$ cat src/rtl/ch0re_decode_ctrl_pkg.sv
// Shared types for the ch0re decode-stage controller: instruction formats,
// the NOP encoding, FSM states, and register-use helpers.
package ch0re_decode_ctrl_pkg;

    typedef enum logic [2:0] {
        FMT_R,
        FMT_I,
        FMT_S,
        FMT_B,
        FMT_U,
        FMT_J
    } ch0re_iformat_t;

    localparam logic [31:0] CH0RE_NOP = 32'h0000_0013;

    typedef enum logic {
        ST_RUN,
        ST_TRAP
    } dec_state_t;

    function automatic logic reads_rs1(ch0re_iformat_t f);
        return f inside {FMT_R, FMT_I, FMT_S, FMT_B};
    endfunction

    function automatic logic reads_rs2(ch0re_iformat_t f);
        return f inside {FMT_R, FMT_S, FMT_B};
    endfunction

    // Store/branch formats never produce a register write, whatever wen says.
    function automatic logic writes_rd(ch0re_iformat_t f);
        return f inside {FMT_R, FMT_I, FMT_U, FMT_J};
    endfunction

endpackage

$ cat src/rtl/ch0re_decode_ctrl_if.sv
// Fetch, decoder, execute and writeback signals of the decode controller,
// plus debug visibility of the FSM state and decode-register valid bit.
interface ch0re_decode_ctrl_if #(
    parameter int XLEN        = 64,
    parameter int STALL_CNT_W = 32
);
    import ch0re_decode_ctrl_pkg::*;

    // Valid/ready: a beat transfers on a rising clock edge where both valid
    // and ready are high; valid never depends on ready on the same interface.
    logic                   i_if_valid;
    logic [31:0]            i_if_instr;
    logic [XLEN-1:0]        i_if_pc;
    logic                   o_if_ready;
    logic [31:0]            o_dec_instr;
    logic                   i_dec_illegal;
    logic                   i_dec_wen;
    ch0re_iformat_t         i_dec_format;
    logic [4:0]             i_dec_raddr1;
    logic [4:0]             i_dec_raddr2;
    logic [4:0]             i_dec_waddr;
    logic                   o_ex_valid;
    logic                   i_ex_ready;
    logic [XLEN-1:0]        o_ex_pc;
    logic                   i_wb_valid;
    logic [4:0]             i_wb_waddr;
    logic                   i_flush;
    logic                   o_illegal_trap;
    logic [STALL_CNT_W-1:0] o_stall_cnt;
    dec_state_t             o_dbg_state;
    logic                   o_dbg_d_valid;

    modport slave (
        input  i_if_valid, i_if_instr, i_if_pc,
        input  i_dec_illegal, i_dec_wen, i_dec_format,
        input  i_dec_raddr1, i_dec_raddr2, i_dec_waddr,
        input  i_ex_ready, i_wb_valid, i_wb_waddr, i_flush,
        output o_if_ready, o_dec_instr, o_ex_valid, o_ex_pc,
        output o_illegal_trap, o_stall_cnt, o_dbg_state, o_dbg_d_valid
    );

    modport master (
        output i_if_valid, i_if_instr, i_if_pc,
        output i_dec_illegal, i_dec_wen, i_dec_format,
        output i_dec_raddr1, i_dec_raddr2, i_dec_waddr,
        output i_ex_ready, i_wb_valid, i_wb_waddr, i_flush,
        input  o_if_ready, o_dec_instr, o_ex_valid, o_ex_pc,
        input  o_illegal_trap, o_stall_cnt, o_dbg_state, o_dbg_d_valid
    );

endinterface

$ cat src/rtl/ch0re_scoreboard.sv
// Per-register outstanding-write counters with busy/full queries for the
// two source registers and the destination of the instruction in decode.
module ch0re_scoreboard #(
    parameter int CNT_W = 2
) (
    input  logic       i_clk,
    input  logic       i_rst,
    input  logic       i_inc_en,
    input  logic [4:0] i_inc_addr,
    input  logic       i_dec_en,
    input  logic [4:0] i_dec_addr,
    input  logic [4:0] i_rs1_addr,
    input  logic [4:0] i_rs2_addr,
    input  logic [4:0] i_rd_addr,
    output logic       o_rs1_busy,
    output logic       o_rs2_busy,
    output logic       o_rd_full
);
    localparam logic [CNT_W-1:0] CNT_MAX = {CNT_W{1'b1}};

    logic [CNT_W-1:0] cnt_q [32];
    logic [CNT_W-1:0] cnt_d [32];

    // x0 is never tracked, so its counter stays at zero.
    always_comb begin
        cnt_d = cnt_q;
        for (int i = 1; i < 32; i++) begin
            if (i_inc_en && i_inc_addr == 5'(i) && !(i_dec_en && i_dec_addr == 5'(i))
                && cnt_q[i] != CNT_MAX) begin
                cnt_d[i] = cnt_q[i] + CNT_W'(1);
            end else if (i_dec_en && i_dec_addr == 5'(i) && !(i_inc_en && i_inc_addr == 5'(i))
                && cnt_q[i] != '0) begin
                cnt_d[i] = cnt_q[i] - CNT_W'(1);
            end
        end
    end

    always_ff @(posedge i_clk) begin
        if (i_rst) begin
            for (int i = 0; i < 32; i++) cnt_q[i] <= '0;
        end else begin
            cnt_q <= cnt_d;
        end
    end

    always_ff @(posedge i_clk) begin
        if (!i_rst) begin
            assert (!(i_dec_en && i_dec_addr != 5'd0 && cnt_q[i_dec_addr] == '0
                      && !(i_inc_en && i_inc_addr == i_dec_addr)));
        end
    end

    assign o_rs1_busy = cnt_q[i_rs1_addr] != '0;
    assign o_rs2_busy = cnt_q[i_rs2_addr] != '0;
    assign o_rd_full  = cnt_q[i_rd_addr] == CNT_MAX;

endmodule

$ cat src/rtl/ch0re_decode_ctrl.sv
// Decode-stage controller: one-entry decode register feeding the decoder,
// RAW/saturation hazard stall, issue handshake, flush and illegal-trap FSM.
module ch0re_decode_ctrl
    import ch0re_decode_ctrl_pkg::*;
#(
    parameter int XLEN        = 64,
    parameter int SB_CNT_W    = 2,
    parameter int STALL_CNT_W = 32
) (
    input  logic                i_clk,
    input  logic                i_rst,
    ch0re_decode_ctrl_if.slave  bus
);
    dec_state_t             state_q, state_d;
    logic                   d_valid_q, d_valid_d;
    logic [31:0]            d_instr_q, d_instr_d;
    logic [XLEN-1:0]        d_pc_q, d_pc_d;
    logic [STALL_CNT_W-1:0] stall_cnt_q, stall_cnt_d;

    logic rs1_busy, rs2_busy, rd_full;
    logic rd_wr, hazard, ex_valid, fire, if_ready, accept, trap, stall_cycle;

    ch0re_scoreboard #(.CNT_W(SB_CNT_W)) u_sb (
        .i_clk      (i_clk),
        .i_rst      (i_rst),
        .i_inc_en   (fire && rd_wr),
        .i_inc_addr (bus.i_dec_waddr),
        .i_dec_en   (bus.i_wb_valid && bus.i_wb_waddr != 5'd0),
        .i_dec_addr (bus.i_wb_waddr),
        .i_rs1_addr (bus.i_dec_raddr1),
        .i_rs2_addr (bus.i_dec_raddr2),
        .i_rd_addr  (bus.i_dec_waddr),
        .o_rs1_busy (rs1_busy),
        .o_rs2_busy (rs2_busy),
        .o_rd_full  (rd_full)
    );

    // Decoder is combinational on o_dec_instr, so its outputs describe d_instr_q now.
    always_comb begin
        rd_wr  = bus.i_dec_wen && writes_rd(bus.i_dec_format) && bus.i_dec_waddr != 5'd0;
        hazard = (reads_rs1(bus.i_dec_format) && bus.i_dec_raddr1 != 5'd0 && rs1_busy)
              || (reads_rs2(bus.i_dec_format) && bus.i_dec_raddr2 != 5'd0 && rs2_busy)
              || (rd_wr && rd_full);
        ex_valid    = d_valid_q && state_q == ST_RUN && !hazard && !bus.i_dec_illegal && !bus.i_flush;
        fire        = ex_valid && bus.i_ex_ready;
        if_ready    = state_q == ST_RUN && !bus.i_flush && (!d_valid_q || fire);
        accept      = bus.i_if_valid && if_ready;
        trap        = state_q == ST_RUN && d_valid_q && bus.i_dec_illegal && !bus.i_flush;
        stall_cycle = d_valid_q && state_q == ST_RUN && hazard && !bus.i_flush;
    end

    always_comb begin
        state_d     = state_q;
        d_valid_d   = d_valid_q;
        d_instr_d   = d_instr_q;
        d_pc_d      = d_pc_q;
        stall_cnt_d = stall_cnt_q;
        case (state_q)
            ST_RUN:  if (trap) state_d = ST_TRAP;
            ST_TRAP: if (bus.i_flush) state_d = ST_RUN;
            default: state_d = ST_RUN;
        endcase
        if (bus.i_flush) begin
            d_valid_d = 1'b0;
        end else if (accept) begin
            d_valid_d = 1'b1;
            d_instr_d = bus.i_if_instr;
            d_pc_d    = bus.i_if_pc;
        end else if (fire) begin
            d_valid_d = 1'b0;
        end
        if (stall_cycle && stall_cnt_q != '1) stall_cnt_d = stall_cnt_q + STALL_CNT_W'(1);
    end

    always_ff @(posedge i_clk) begin
        if (i_rst) begin
            state_q     <= ST_RUN;
            d_valid_q   <= 1'b0;
            d_instr_q   <= CH0RE_NOP;
            d_pc_q      <= '0;
            stall_cnt_q <= '0;
        end else begin
            state_q     <= state_d;
            d_valid_q   <= d_valid_d;
            d_instr_q   <= d_instr_d;
            d_pc_q      <= d_pc_d;
            stall_cnt_q <= stall_cnt_d;
        end
    end

    assign bus.o_dec_instr    = d_valid_q ? d_instr_q : CH0RE_NOP;
    assign bus.o_if_ready     = if_ready;
    assign bus.o_ex_valid     = ex_valid;
    assign bus.o_ex_pc        = d_pc_q;
    assign bus.o_illegal_trap = trap;
    assign bus.o_stall_cnt    = stall_cnt_q;
    assign bus.o_dbg_state    = state_q;
    assign bus.o_dbg_d_valid  = d_valid_q;

endmodule

$ cat src/flat_wrapper.sv
// flat-port wrapper written by rule: the top's interface ports become plain ports
module ch0re_decode_ctrl_flat import ch0re_decode_ctrl_pkg::*;
#(
    parameter int XLEN        = 64,
    parameter int SB_CNT_W    = 2,
    parameter int STALL_CNT_W = 32
)
  (i_clk, i_rst, bus_i_if_valid, bus_i_if_instr, bus_i_if_pc, bus_i_dec_illegal, bus_i_dec_wen, bus_i_dec_format, bus_i_dec_raddr1, bus_i_dec_raddr2, bus_i_dec_waddr, bus_i_ex_ready, bus_i_wb_valid, bus_i_wb_waddr, bus_i_flush, bus_o_if_ready, bus_o_dec_instr, bus_o_ex_valid, bus_o_ex_pc, bus_o_illegal_trap, bus_o_stall_cnt, bus_o_dbg_state, bus_o_dbg_d_valid);
  ch0re_decode_ctrl_if #(.XLEN(XLEN), .STALL_CNT_W(STALL_CNT_W)) bus_i ();
  input  logic i_clk;
  input  logic i_rst;
  input wire logic [$bits(bus_i.i_if_valid)-1:0] bus_i_if_valid;
  input wire logic [$bits(bus_i.i_if_instr)-1:0] bus_i_if_instr;
  input wire logic [$bits(bus_i.i_if_pc)-1:0] bus_i_if_pc;
  input wire logic [$bits(bus_i.i_dec_illegal)-1:0] bus_i_dec_illegal;
  input wire logic [$bits(bus_i.i_dec_wen)-1:0] bus_i_dec_wen;
  input wire logic [$bits(bus_i.i_dec_format)-1:0] bus_i_dec_format;
  input wire logic [$bits(bus_i.i_dec_raddr1)-1:0] bus_i_dec_raddr1;
  input wire logic [$bits(bus_i.i_dec_raddr2)-1:0] bus_i_dec_raddr2;
  input wire logic [$bits(bus_i.i_dec_waddr)-1:0] bus_i_dec_waddr;
  input wire logic [$bits(bus_i.i_ex_ready)-1:0] bus_i_ex_ready;
  input wire logic [$bits(bus_i.i_wb_valid)-1:0] bus_i_wb_valid;
  input wire logic [$bits(bus_i.i_wb_waddr)-1:0] bus_i_wb_waddr;
  input wire logic [$bits(bus_i.i_flush)-1:0] bus_i_flush;
  output wire logic [$bits(bus_i.o_if_ready)-1:0] bus_o_if_ready;
  output wire logic [$bits(bus_i.o_dec_instr)-1:0] bus_o_dec_instr;
  output wire logic [$bits(bus_i.o_ex_valid)-1:0] bus_o_ex_valid;
  output wire logic [$bits(bus_i.o_ex_pc)-1:0] bus_o_ex_pc;
  output wire logic [$bits(bus_i.o_illegal_trap)-1:0] bus_o_illegal_trap;
  output wire logic [$bits(bus_i.o_stall_cnt)-1:0] bus_o_stall_cnt;
  output wire logic [$bits(bus_i.o_dbg_state)-1:0] bus_o_dbg_state;
  output wire logic [$bits(bus_i.o_dbg_d_valid)-1:0] bus_o_dbg_d_valid;
  assign bus_i.i_if_valid = bus_i_if_valid;
  assign bus_i.i_if_instr = bus_i_if_instr;
  assign bus_i.i_if_pc = bus_i_if_pc;
  assign bus_i.i_dec_illegal = bus_i_dec_illegal;
  assign bus_i.i_dec_wen = bus_i_dec_wen;
  assign bus_i.i_dec_format = bus_i_dec_format;
  assign bus_i.i_dec_raddr1 = bus_i_dec_raddr1;
  assign bus_i.i_dec_raddr2 = bus_i_dec_raddr2;
  assign bus_i.i_dec_waddr = bus_i_dec_waddr;
  assign bus_i.i_ex_ready = bus_i_ex_ready;
  assign bus_i.i_wb_valid = bus_i_wb_valid;
  assign bus_i.i_wb_waddr = bus_i_wb_waddr;
  assign bus_i.i_flush = bus_i_flush;
  assign bus_o_if_ready = bus_i.o_if_ready;
  assign bus_o_dec_instr = bus_i.o_dec_instr;
  assign bus_o_ex_valid = bus_i.o_ex_valid;
  assign bus_o_ex_pc = bus_i.o_ex_pc;
  assign bus_o_illegal_trap = bus_i.o_illegal_trap;
  assign bus_o_stall_cnt = bus_i.o_stall_cnt;
  assign bus_o_dbg_state = bus_i.o_dbg_state;
  assign bus_o_dbg_d_valid = bus_i.o_dbg_d_valid;
  ch0re_decode_ctrl #(.XLEN(XLEN), .SB_CNT_W(SB_CNT_W), .STALL_CNT_W(STALL_CNT_W)) u_core (.i_clk(i_clk), .i_rst(i_rst), .bus(bus_i));
endmodule
$ cat config.mk
export PLATFORM = asap7
export DESIGN_NAME = ch0re_decode_ctrl_flat
export DESIGN_NICKNAME = d
export VERILOG_FILES = /design/src/rtl/ch0re_decode_ctrl_pkg.sv /design/src/rtl/ch0re_decode_ctrl_if.sv /design/src/rtl/ch0re_scoreboard.sv /design/src/rtl/ch0re_decode_ctrl.sv /design/src/flat_wrapper.sv
export SDC_FILE = /design/constraint.sdc
export NUM_CORES = 1
export LEC_CHECK = 0
export BUFFER_PORTS_ARGS = -buffer_cell BUFx3_ASAP7_75t_R
export CORE_ASPECT_RATIO = 1.1
export CORE_MARGIN = 1.2
export CORE_UTILIZATION = 50
export CORNER = TC
export DETAILED_ROUTE_END_ITERATION = 12
export GPL_ROUTABILITY_DRIVEN = 1
export PLACE_DENSITY = 0.71
export SETUP_SLACK_MARGIN = 5.0
export SYNTH_ARGS = -nofsm -noshare
export SYNTH_HDL_FRONTEND = slang
export SYNTH_SLANG_ARGS = --single-unit
$ cat constraint.sdc
# times in ps, capacitances in fF
create_clock -name i_clk -period 885 [get_ports i_clk]
set_input_delay 132.75 -clock i_clk [delete_from_list [all_inputs] [get_ports i_clk]]
set_output_delay 132.75 -clock i_clk [all_outputs]
set_load 5 [all_outputs]
==> results of run 1 <==
-- cell usage in the layout (no fill, tap or decap), types with 15 or more instances in the layout --
| master | Yosys | final |
|---|---|---|
| DFFHQNx1 | 192 | 192 |
| AND4x1 | 20 | 20 |
| AND2x2 | 66 | 66 |
| OR4x1 | 43 | 43 |
| AOI21x1 | 25 | 25 |
| NAND2x1 | 109 | 109 |
| OA21x2 | 25 | 25 |
| OAI21x1 | 25 | 25 |
| AND5x1 | 121 | 121 |
| INVx1 | 184 | 183 |
| OR2x2 | 22 | 22 |
| BUFx10 | 0 | 17 |
| AO21x1 | 101 | 101 |
| AO32x1 | 20 | 20 |
| OA211x2 | 83 | 83 |
| OR3x1 | 63 | 63 |
| AND3x1 | 66 | 66 |
| BUFx3 | 14 | 265 |
| AO21x2 | 65 | 65 |
| AOI211x1 | 15 | 15 |
| NOR2x1 | 168 | 168 |
-- cell usage after synthesis (22+ instances only) --
library cell	count
OR2x2	22
OR3x1	63
AND5x1	121
NAND2x1	109
AO21x2	65
BUFx2	117
DFFHQNx1	192
OA21x2	25
OA211x2	83
OR4x1	43
AOI21x1	25
NOR2x1	168
AO21x1	101
AND2x2	66
INVx1	184
OAI21x1	25
AND3x1	66
-- stage by stage --
stage               cells  worst slack [ps]  hold WS (ps)  cell area, sq um
detailed placement   1911             186.9         57.74             207.4
floorplan            1637             321.4         54.32             192.1
global route         1943             200.2         50.12             214.2
global placement     1911             193.2         57.24             207.4
finish               1943             201.0         56.43             214.2
CTS                  1943             215.0         52.01             214.2
-- path summary, 6_finish.rpt --
check                                  start                    endpoint  slack [ps]
setup / recovery          bus_i_dec_waddr[1]              bus_o_if_ready         201
hold / removal                   bus_i_flush    u_core.bus.o_dbg_d_valid          56
setup reg to reg       u_core.u_sb.cnt_q[24]       u_core.bus.o_ex_pc[8]         297
hold reg to reg   u_core.bus.o_stall_cnt[19]  u_core.bus.o_stall_cnt[19]          57
-- report_power, final --
part	total [mW]	leakage (nW)	switching, mW	internal, mW
Clock	0.236	9.00	0.106	0.130
Sequential	0.273	42.3	0.00635	0.266
Combinational	0.103	156	0.0609	0.0419
Total	0.611	208	0.173	0.438
-- metal layers --
layer	vias to the layer above	share of wire	routed length (um)	GRT usage
M7	-	0	0	0
M6	0	0	0	0
M5	0	0.035	183	0.03211
M2	8785	0.36	1863	0.2889
M1	6124	-	-	-
M3	1289	0.47	2442	0.2418
M4	165	0.14	713	0.04814
-- state kept, by name, indices dropped and copies added, names as in the netlist --
signal / cells
u_core.bus.o_ex_pc: 64
u_core.u_sb.cnt_q: 62
u_core.bus.o_stall_cnt: 32
u_core.d_instr_q: 32
u_core.bus.o_dbg_d_valid: 1
u_core.bus.o_dbg_state: 1
-- logic make-up after synthesis --
kind of cell              count (synthesis)  synth area share
AOI/OAI and AO/OA                       393            0.2340
xor gates and xnor gates                  8          0.006830
buffers and inverters                   332            0.1097
DFF                                     192            0.2914
and+or+nand+nor                         712            0.3581
-- cell type report --
class / instances / area [sq um]
fillers: 2046 / 163.1
clock buffers: 24 / 5.234
multi-input cells: 1113 / 115.1
clock inverters: 8 / 1.502
well taps: 150 / 4.374
repair buffers: 269 / 23.74
inverters: 187 / 8.267
flip-flops and latches: 192 / 55.99
==> flow_summary.json, run 1 <==
{
  "fin_total_pwr_mw": 0.6115,
  "arrival_ps": 551,
  "cp_max_fo": 34,
  "std_cell_rows": 75,
  "finalCoreUtilization": 0.5677,
  "routed-via-count": 16363,
  "htreeDepth": 4,
  "postSynthNetCount": 1764,
  "initial_core_util": 0.5093,
  "tritoncts_num_sinks": 192,
  "first_global_vias": 14364,
  "synth_seq_cells": 192,
  "syn_area_sq_um": 192.1,
  "die_width_um": 21.09,
  "route.antenna.remaining_nets": 0,
  "timing_hold_violations_final": 0,
  "postSynthAreaPerCell_sq_um": 0.1174,
  "finalWorstPathRequiredPeriod_ps": 684.0,
  "cts-buffers-inserted": 17,
  "gr-usage-all-layers": 0.1249,
  "worst_hold_path.num_cells": 2,
  "port_buffer_cells": 259,
  "fin_tns_setup_ps": 0,
  "synthArstFlopShare": 0,
  "fraction_of_final_layout_cells_with_drive_strength_greater_than_1": 0.3313,
  "critical-path-max-stage-delay_ps": 64,
  "timing.critical_path.depth": 9,
  "slew_violations": 0,
  "postSynthCellCount": 1637,
  "tritoncts": "built",
  "netlist-cell-type-count": 41,
  "setup.worst_path.class": "primary input to output port",
  "globalRoute.totalOverflow": 0,
  "drc": 0,
  "rsz0062_at_grt": "no",
  "static-leakage-power_nw": 207.6,
  "timing.critical_path.from_type": "primary input",
  "drtPass1Iterations": 4,
  "required_ps": 752,
  "detail_route.wirelength_mm": 5.202,
  "grt_start_max_net_pins": 131,
  "vias_per_cell": 8.422,
  "cellPowerDensity_nw_per_um2": 2855,
  "global_route_wire_length_before_repair_mm": 7.785,
  "clkLatencyLatePin_ps": 92,
  "cts.repair_timing.setup_buffer_count": 0,
  "die_outline_area_sq_um": 484.2,
  "worst-slew-pin-transition_ps": 308.4,
  "max-vdd-ir-drop_v": 0.001192,
  "worst_slew_margin_rel": 0.03621,
  "cts.hold.buffers_added": 0,
  "cts.reportedPaths.clkPinSlew_ps": 19,
  "worstPathCellList": "BUFx3, BUFx3, OR4x1, OA211x2, OA211x2, AOI221x1, AO31x2, AND2x2, BUFx3",
  "core_sq_um": 377.3,
  "drt_first_iter_violations": 454,
  "endpoint_kind": "output port",
  "max_freq_ghz": 1.462,
  "replace_congestion": 0.6132,
  "ys.warnings.count": 1,
  "postCtsResizedCells": 0,
  "critPathSlowestCell": "AOI221x1",
  "synthFlopType": "DFFHQNx1",
  "cp_common_cell": "BUFx3",
  "min-delay-path-class": "primary input to flop",
  "chipHeight_um": 22.96,
  "dp_hpwl_mm": 3.644,
  "top_cell_type_s_share_of_synthesized_area": 0.2914,
  "ys_top_cells_by_area": "DFFHQNx1 29%, NOR2x1 7.6%, AND5x1 7.3%",
  "cts-root-to-sink-buffers": 2,
  "layout.nets": 1907,
  "setup_viol": 0,
  "final.period_utilization": 0.7728,
  "path_buf_inv": 3,
  "synth-seq-area-share": 0.2914,
  "run_status": "complete, no violations",
  "clock_tree_skew_after_final_layout_ps": 8.131,
  "synthDominantAreaCellType": "DFFHQNx1",
  "worst-r2r-cell-count": 10,
  "routed_wire_length_per_instance_um": 2.677,
  "maxCapViolCount": 0,
  "n_antenna_cell": 0,
  "areaGrowthSynthToFinish_pct": 11.47,
  "cpLargestDelayFamily": "compound AO/OA/AOI/OAI gates",
  "floorplan.io_pins": 260,
  "cts_root_buf": "BUFx4"
}
No activity file was read; power rests on OpenSTA's default activity.
==> run 2: changes to the inputs <==
--- a/config.mk
+++ b/config.mk
@@ -5,6 +5,7 @@
 export SDC_FILE = /design/constraint.sdc
 export NUM_CORES = 1
 export LEC_CHECK = 0
+export ABC_AREA = 1
 export BUFFER_PORTS_ARGS = -buffer_cell BUFx3_ASAP7_75t_R
 export CORE_ASPECT_RATIO = 1.1
 export CORE_MARGIN = 1.2
@@ -12,7 +13,7 @@
 export CORNER = TC
 export DETAILED_ROUTE_END_ITERATION = 12
 export GPL_ROUTABILITY_DRIVEN = 1
-export PLACE_DENSITY = 0.71
+export PLACE_DENSITY = 0.7
 export SETUP_SLACK_MARGIN = 5.0
 export SYNTH_ARGS = -nofsm -noshare
 export SYNTH_HDL_FRONTEND = slang
==> constraint.sdc (replaced) <==
# times in ps, capacitances in fF
create_clock -name i_clk -period 640 [get_ports i_clk]
set_input_delay 96 -clock i_clk [delete_from_list [all_inputs] [get_ports i_clk]]
set_output_delay 96 -clock i_clk [all_outputs]
set_load 5 [all_outputs]
==> flow_summary.json, run 2 <==
{
  "worst-r2r-cell-count": 14,
  "vias_per_cell": 7.129,
  "maxCapViolCount": 0,
  "layout.nets": 2091,
  "areaGrowthSynthToFinish_pct": 13.27,
  "max-vdd-ir-drop_v": 0.001978,
  "timing_hold_violations_final": 0,
  "seqCellArea_sq_um": 55.99,
  "power.switching_fraction": 0.3110,
  "critPathSlowestCell": "DFFHQNx1",
  "tritoncts": "built",
  "clock_power_share": 0.361,
  "worst_slew_margin_rel": 0.3238,
  "syn_area_sq_um": 205.8,
  "detail_route.wirelength_mm": 4.909,
  "drtPass1Iterations": 4,
  "postCtsResizedCells": 0,
  "timing.critical_path.from_type": "flop",
  "clkLatencyLatePin_ps": 94,
  "synthTopCellsByCount": "304 x INVx1, 226 x AOI21x1, 207 x OAI21x1",
  "cts-root-to-sink-buffers": 2,
  "gr-usage-all-layers": 0.1159,
  "tritoncts_num_sinks": 192,
  "dpl_worst_slack_ps": 100.6,
  "n_antenna_cell": 0,
  "placedInstanceArea_sq_um": 226.5,
  "drc": 0,
  "largest_register_ff_count": 64,
  "postSynthAreaPerCell_sq_um": 0.1172,
  "postSynthNetCount": 1882,
  "ys.warnings.count": 1,
  "netlist-cell-type-count": 36,
  "cellPowerDensity_nw_per_um2": 3516,
  "chipHeight_um": 23.68,
  "pwr-share-comb": 0.175,
  "drt_first_iter_violations": 286,
  "route.antenna.remaining_nets": 0,
  "cts.hold.buffers_added": 0,
  "internal_power_mw": 0.5644,
  "synth_seq_cells": 192,
  "min-delay-path-class": "primary input to flop",
  "cp_max_fo": 4,
  "postSynthCellCount": 1755,
  "htreeDepth": 4,
  "required_ps": 544,
  "rsz0062_at_grt": "no",
  "routed-via-count": 15200,
  "finalHoldWorstSlack_ps": 12.59,
  "slew_violations": 0,
  "port_buffer_cells": 259,
  "die_outline_area_sq_um": 514.7,
  "grt_start_max_net_pins": 103,
  "worst_hold_path.num_cells": 2,
  "replace_congestion": 0.6044,
  "fraction_of_final_layout_cells_with_drive_strength_greater_than_1": 0.2186,
  "multi_input_comb_area_sq_um": 127.5,
  "worst-slew-pin-transition_ps": 216.4,
  "first_global_vias": 14025,
  "synthDominantAreaCellType": "DFFHQNx1",
  "fin_total_pwr_mw": 0.8194,
  "floorplan.io_pins": 260,
  "run_status": "complete, no violations",
  "cp_common_cell": "NAND2x1",
  "initial_core_util": 0.5068,
  "finalCoreUtilization": 0.5741,
  "globalRoute.totalOverflow": 0,
  "top_cell_type_s_share_of_synthesized_area": 0.2721,
  "arrival_ps": 428,
  "layout_commonest_cell": "INVx1",
  "die_width_um": 21.74,
  "layout.cells.most_common_list": "303 x INVx1, 270 x BUFx3, 226 x AOI21x1, 207 x OAI21x1, 192 x DFFHQNx1",
  "dp_cells": 2101,
  "post-route-cell-area_sq_um": 233.1,
  "fill_cells": 2219,
  "core_sq_um": 406.0,
  "worstPathCellList": "NAND2x1, NAND2x1, NAND2x1, OAI21x1, NAND2x1, NOR2x1, OAI21x1, NAND2x1, NAND2x1, NOR3x2, NAND2x2, AOI21x1, BUFx3",
  "std_cell_rows": 78,
  "share_seq_of_total_power": 0.464,
  "power.net_switching_mw": 0.2548,
  "endpoint_kind": "output port",
  "fin_tns_setup_ps": 0,
  "dp_hpwl_mm": 3.950,
  "setup_viol": 0,
  "cts.reportedPaths.clkPinSlew_ps": 20,
  "final.period_utilization": 0.8185,
  "cpLargestDelayFamily": "simple AND/OR/NAND/NOR gates",
  "synth-seq-area-share": 0.2721,
  "path_buf_inv": 1,
  "post_layout_nonfiller_instances": 2132,
  "ys_top_cells_by_area": "DFFHQNx1 27%, AOI21x1 13%, OAI21x1 12%",
  "static-leakage-power_nw": 211.6,
  "synth_most_common_cell": "INVx1",
  "global_route_wire_length_before_repair_mm": 7.631,
  "timing.critical_path.depth": 13,
  "synthFlopType": "DFFHQNx1",
  "cts_root_buf": "BUFx4",
  "clock_tree_skew_after_final_layout_ps": 10.70,
  "cts.repair_timing.setup_buffer_count": 0,
  "routed_wire_length_per_instance_um": 2.303,
  "max_freq_ghz": 1.909,
  "finalWorstPathRequiredPeriod_ps": 523.8,
  "cts-buffers-inserted": 17,
  "final_critical_path_setup_slack_ps": 116.2,
  "synthArstFlopShare": 0,
  "setup.worst_path.class": "flop to output port",
  "critical-path-max-stage-delay_ps": 71
}
[run 2: changes by cell type in the layout (fill, tap and decap cells not counted), sizes merged, moves of 21 or more]
cell | before | now
NOR3 | 10 | 37
NAND2 | 109 | 154
AND5 | 121 | 2
OR4 | 43 | 3
AOI21 | 25 | 226
AO21 | 166 | 74
NAND3 | 14 | 64
OR3 | 63 | 42
XOR2 | 3 | 26
OA211 | 83 | 0
AOI22 | 2 | 25
INV | 192 | 316
OAI21 | 25 | 207
AND3 | 66 | 28
[run 2: worst paths after layout]
kind / slack, ps / endpoint / from
worst max-delay path: 116 / bus_o_if_ready / u_core.u_sb.cnt_q[28]
worst min-delay path: 13 / u_core.bus.o_dbg_d_valid / bus_i_flush
worst max register to register: 144 / u_core.bus.o_stall_cnt[21] / u_core.bus.o_stall_cnt[1]
worst min register to register: 53 / u_core.bus.o_ex_pc[54] / u_core.bus.o_ex_pc[54]
[run 2: kinds of logic after synthesis]
group,count (synthesis),synth area share
AOI/OAI and AO/OA,558,0.3116
buffers and inverters,397,0.1083
DFF,192,0.2721
xor gates and xnor gates,26,0.02027
and+or+nand+nor,582,0.2876
[run 2: power by group through the flow]
| stage | Clock (mW) | Sequential [mW] | Combinational [mW] |
|---|---|---|---|
| floorplan | 0 | 0.393 | 0.105 |
| global placement | 0 | 0.393 | 0.143 |
| detailed placement | 0 | 0.394 | 0.144 |
| CTS | 0.299 | 0.380 | 0.144 |
| global route | 0.311 | 0.380 | 0.150 |
| finish | 0.296 | 0.380 | 0.144 |
[run 2: final cells by class]
cell class,instances,area share
repair buffers,276,0.1058
clock inverters,11,0.01089
inverters,311,0.05924
multi-input cells,1166,0.5470
well taps,156,0.01952
clock buffers,20,0.01733
flip-flops and latches,192,0.2402
[run 2: layer usage]
metal,routed length (um),vias up,GRT usage,share of wire
M3,2375,814,0.2355,0.48
M6,0,0,0,0
M1,-,6090,-,-
M2,1852,8144,0.2601,0.38
M4,505,150,0.03894,0.10
M5,176,2,0.02951,0.036
M7,0,-,0,0
==> run 3: changes to the inputs <==
--- a/config.mk
+++ b/config.mk
@@ -13,7 +13,7 @@
 export CORNER = TC
 export DETAILED_ROUTE_END_ITERATION = 12
 export GPL_ROUTABILITY_DRIVEN = 1
-export PLACE_DENSITY = 0.7
+export PLACE_DENSITY = 0.73
 export SETUP_SLACK_MARGIN = 5.0
 export SYNTH_ARGS = -nofsm -noshare
 export SYNTH_HDL_FRONTEND = slang
==> constraint.sdc (replaced) <==
# times in ps, capacitances in fF
create_clock -name i_clk -period 445 [get_ports i_clk]
set_input_delay 66.75 -clock i_clk [delete_from_list [all_inputs] [get_ports i_clk]]
set_output_delay 66.75 -clock i_clk [all_outputs]
set_load 5 [all_outputs]
==> flow_summary.json, run 3 (synthesized netlist as in run 2, its figures left out) <==
{
  "replace_congestion": 0.6288,
  "layout.nets": 2338,
  "grt_start_max_net_pins": 75,
  "worst-slew-pin-transition_ps": 187.5,
  "port_buffer_cells": 259,
  "routed-via-count": 16770,
  "gr-usage-all-layers": 0.1220,
  "fin_total_pwr_mw": 1.242,
  "final.period_utilization": 1.043,
  "cts-root-to-sink-buffers": 2,
  "multi_input_comb_area_sq_um": 128.3,
  "worstPathCellList": "INVx2, AOI22x1, AOI21x1, NOR2x1, NAND2x1, NAND2x1, AOI21x1, NOR3x2, NAND2x2, AOI21x1, BUFx3",
  "slew_violations": 0,
  "die_outline_area_sq_um": 514.7,
  "layout.cells.most_common_list": "376 x BUFx3, 296 x INVx1, 226 x AOI21x1, 207 x OAI21x1, 190 x DFFHQNx1",
  "dp_hpwl_mm": 4.166,
  "htreeDepth": 4,
  "die_width_um": 21.74,
  "critical-path-max-stage-delay_ps": 80,
  "std_cell_rows": 78,
  "chipHeight_um": 23.68,
  "setup_viol": 2,
  "cts.reportedPaths.clkPinSlew_ps": 21,
  "cp_max_fo": 6,
  "first_global_vias": 15246,
  "worst_slew_margin_rel": 0.4140,
  "core_sq_um": 406.0,
  "cts_root_buf": "BUFx4",
  "global_route_wire_length_before_repair_mm": 8.083,
  "seqCellArea_sq_um": 56.02,
  "finalCoreUtilization": 0.6349,
  "cellPowerDensity_nw_per_um2": 4817,
  "routed_wire_length_per_instance_um": 2.228,
  "detail_route.wirelength_mm": 5.303,
  "maxCapViolCount": 0,
  "required_ps": 378,
  "static-leakage-power_nw": 253.4,
  "cp_common_cell": "AOI21x1",
  "tritoncts": "built",
  "max-vdd-ir-drop_v": 0.003257,
  "fraction_of_final_layout_cells_with_drive_strength_greater_than_1": 0.3152,
  "n_antenna_cell": 0,
  "setup.worst_path.class": "flop to output port",
  "largest_register_ff_count": 64,
  "areaGrowthSynthToFinish_pct": 25.28,
  "run_status": "finished with violations",
  "arrival_ps": 397,
  "drc": 0,
  "max_freq_ghz": 2.155,
  "rsz0062_at_grt": "yes",
  "endpoint_kind": "output port",
  "layout_commonest_cell": "BUFx3",
  "timing.critical_path.from_type": "flop",
  "failed_checks": "negative setup slack",
  "fill_cells": 2020,
  "clkLatencyLatePin_ps": 92,
  "globalRoute.totalOverflow": 0,
  "final_critical_path_setup_slack_ps": -19.02,
  "clock_tree_skew_after_final_layout_ps": 7.317,
  "timing_hold_violations_final": 0,
  "drt_first_iter_violations": 224,
  "fin_tns_setup_ps": -34.57,
  "drtPass1Iterations": 4,
  "vias_per_cell": 7.046,
  "critPathSlowestCell": "DFFHQNx1",
  "route.antenna.remaining_nets": 0,
  "tritoncts_num_sinks": 192,
  "finalWorstPathRequiredPeriod_ps": 464.0,
  "initial_core_util": 0.5068,
  "cts-buffers-inserted": 17,
  "dpl_worst_slack_ps": -15.26,
  "floorplan.io_pins": 260,
  "min-delay-path-class": "primary input to flop"
}
run 3: per-layer routing:
metal / vias to the layer above / wire length, um / GRT usage
M5: 0 / 183 / 0.02904
M1: 6586 / - / -
M7: - / 0 / 0
M6: 0 / 0 / 0
M2: 8983 / 1877 / 0.2706
M4: 160 / 591 / 0.03618
M3: 1041 / 2650 / 0.2561
run 3: final cells by class:
type	count	area share
clock buffers	21	0.01646
clock inverters	11	0.01120
inverters	311	0.05408
multi-input cells	1167	0.4977
flip-flops and latches	192	0.2173
well taps	156	0.01765
repair buffers	522	0.1856
run 3: power breakdown:
group | switching, mW | total (mW) | internal, mW
clock network | 0.229 | 0.448 | 0.219
registers | 0.0147 | 0.547 | 0.532
logic | 0.145 | 0.247 | 0.101
total | 0.389 | 1.24 | 0.852
run 3: final timing paths:
kind / from / slack [ps] / cells past startpoint / to
setup reg to reg: u_core.u_sb.cnt_q[40] / 1 / 17 / u_core.u_sb.cnt_q[33]
setup / recovery: u_core.u_sb.cnt_q[40] / -19 / 11 / bus_o_if_ready
hold / removal: bus_i_if_pc[52] / 10 / 4 / u_core.bus.o_ex_pc[52]
hold reg to reg: u_core.bus.o_ex_pc[58] / 52 / 1 / u_core.bus.o_ex_pc[58]
run 3: through the flow:
| stage | hold WS (ps) | area [sq um] | instances |
|---|---|---|---|
| after detailed placement | 53.08 | 236.8 | 2199 |
| after global placement | 52.53 | 236.8 | 2199 |
| after CTS | 5.402 | 253.4 | 2350 |
| after floorplan | 51.37 | 206.7 | 1755 |
| final | 10.40 | 257.8 | 2380 |
| after global routing | 4.170 | 257.8 | 2380 |
run 3: worst max-delay path: cells and delay by family (launching register included):
family | cells | cell delay (ps)
flip-flops | 1 | 80
AO/OA/AOI/OAI | 4 | 71
AND/OR/NAND/NOR | 5 | 88
buffers and inverters | 2 | 61
run 3: timing repair:
| item | CTS | global route |
|---|---|---|
| hold buffers | 98 | 0 |
| endpoints found under the hold margin | 97 | 0 |
| setup buffers | 21 | 25 |
| pin swaps | 10 | 17 |
| endpoints found under the setup margin | 11 | 71 |
| cloned | 0 | 6 |
| resized for setup | 14 | 33 |
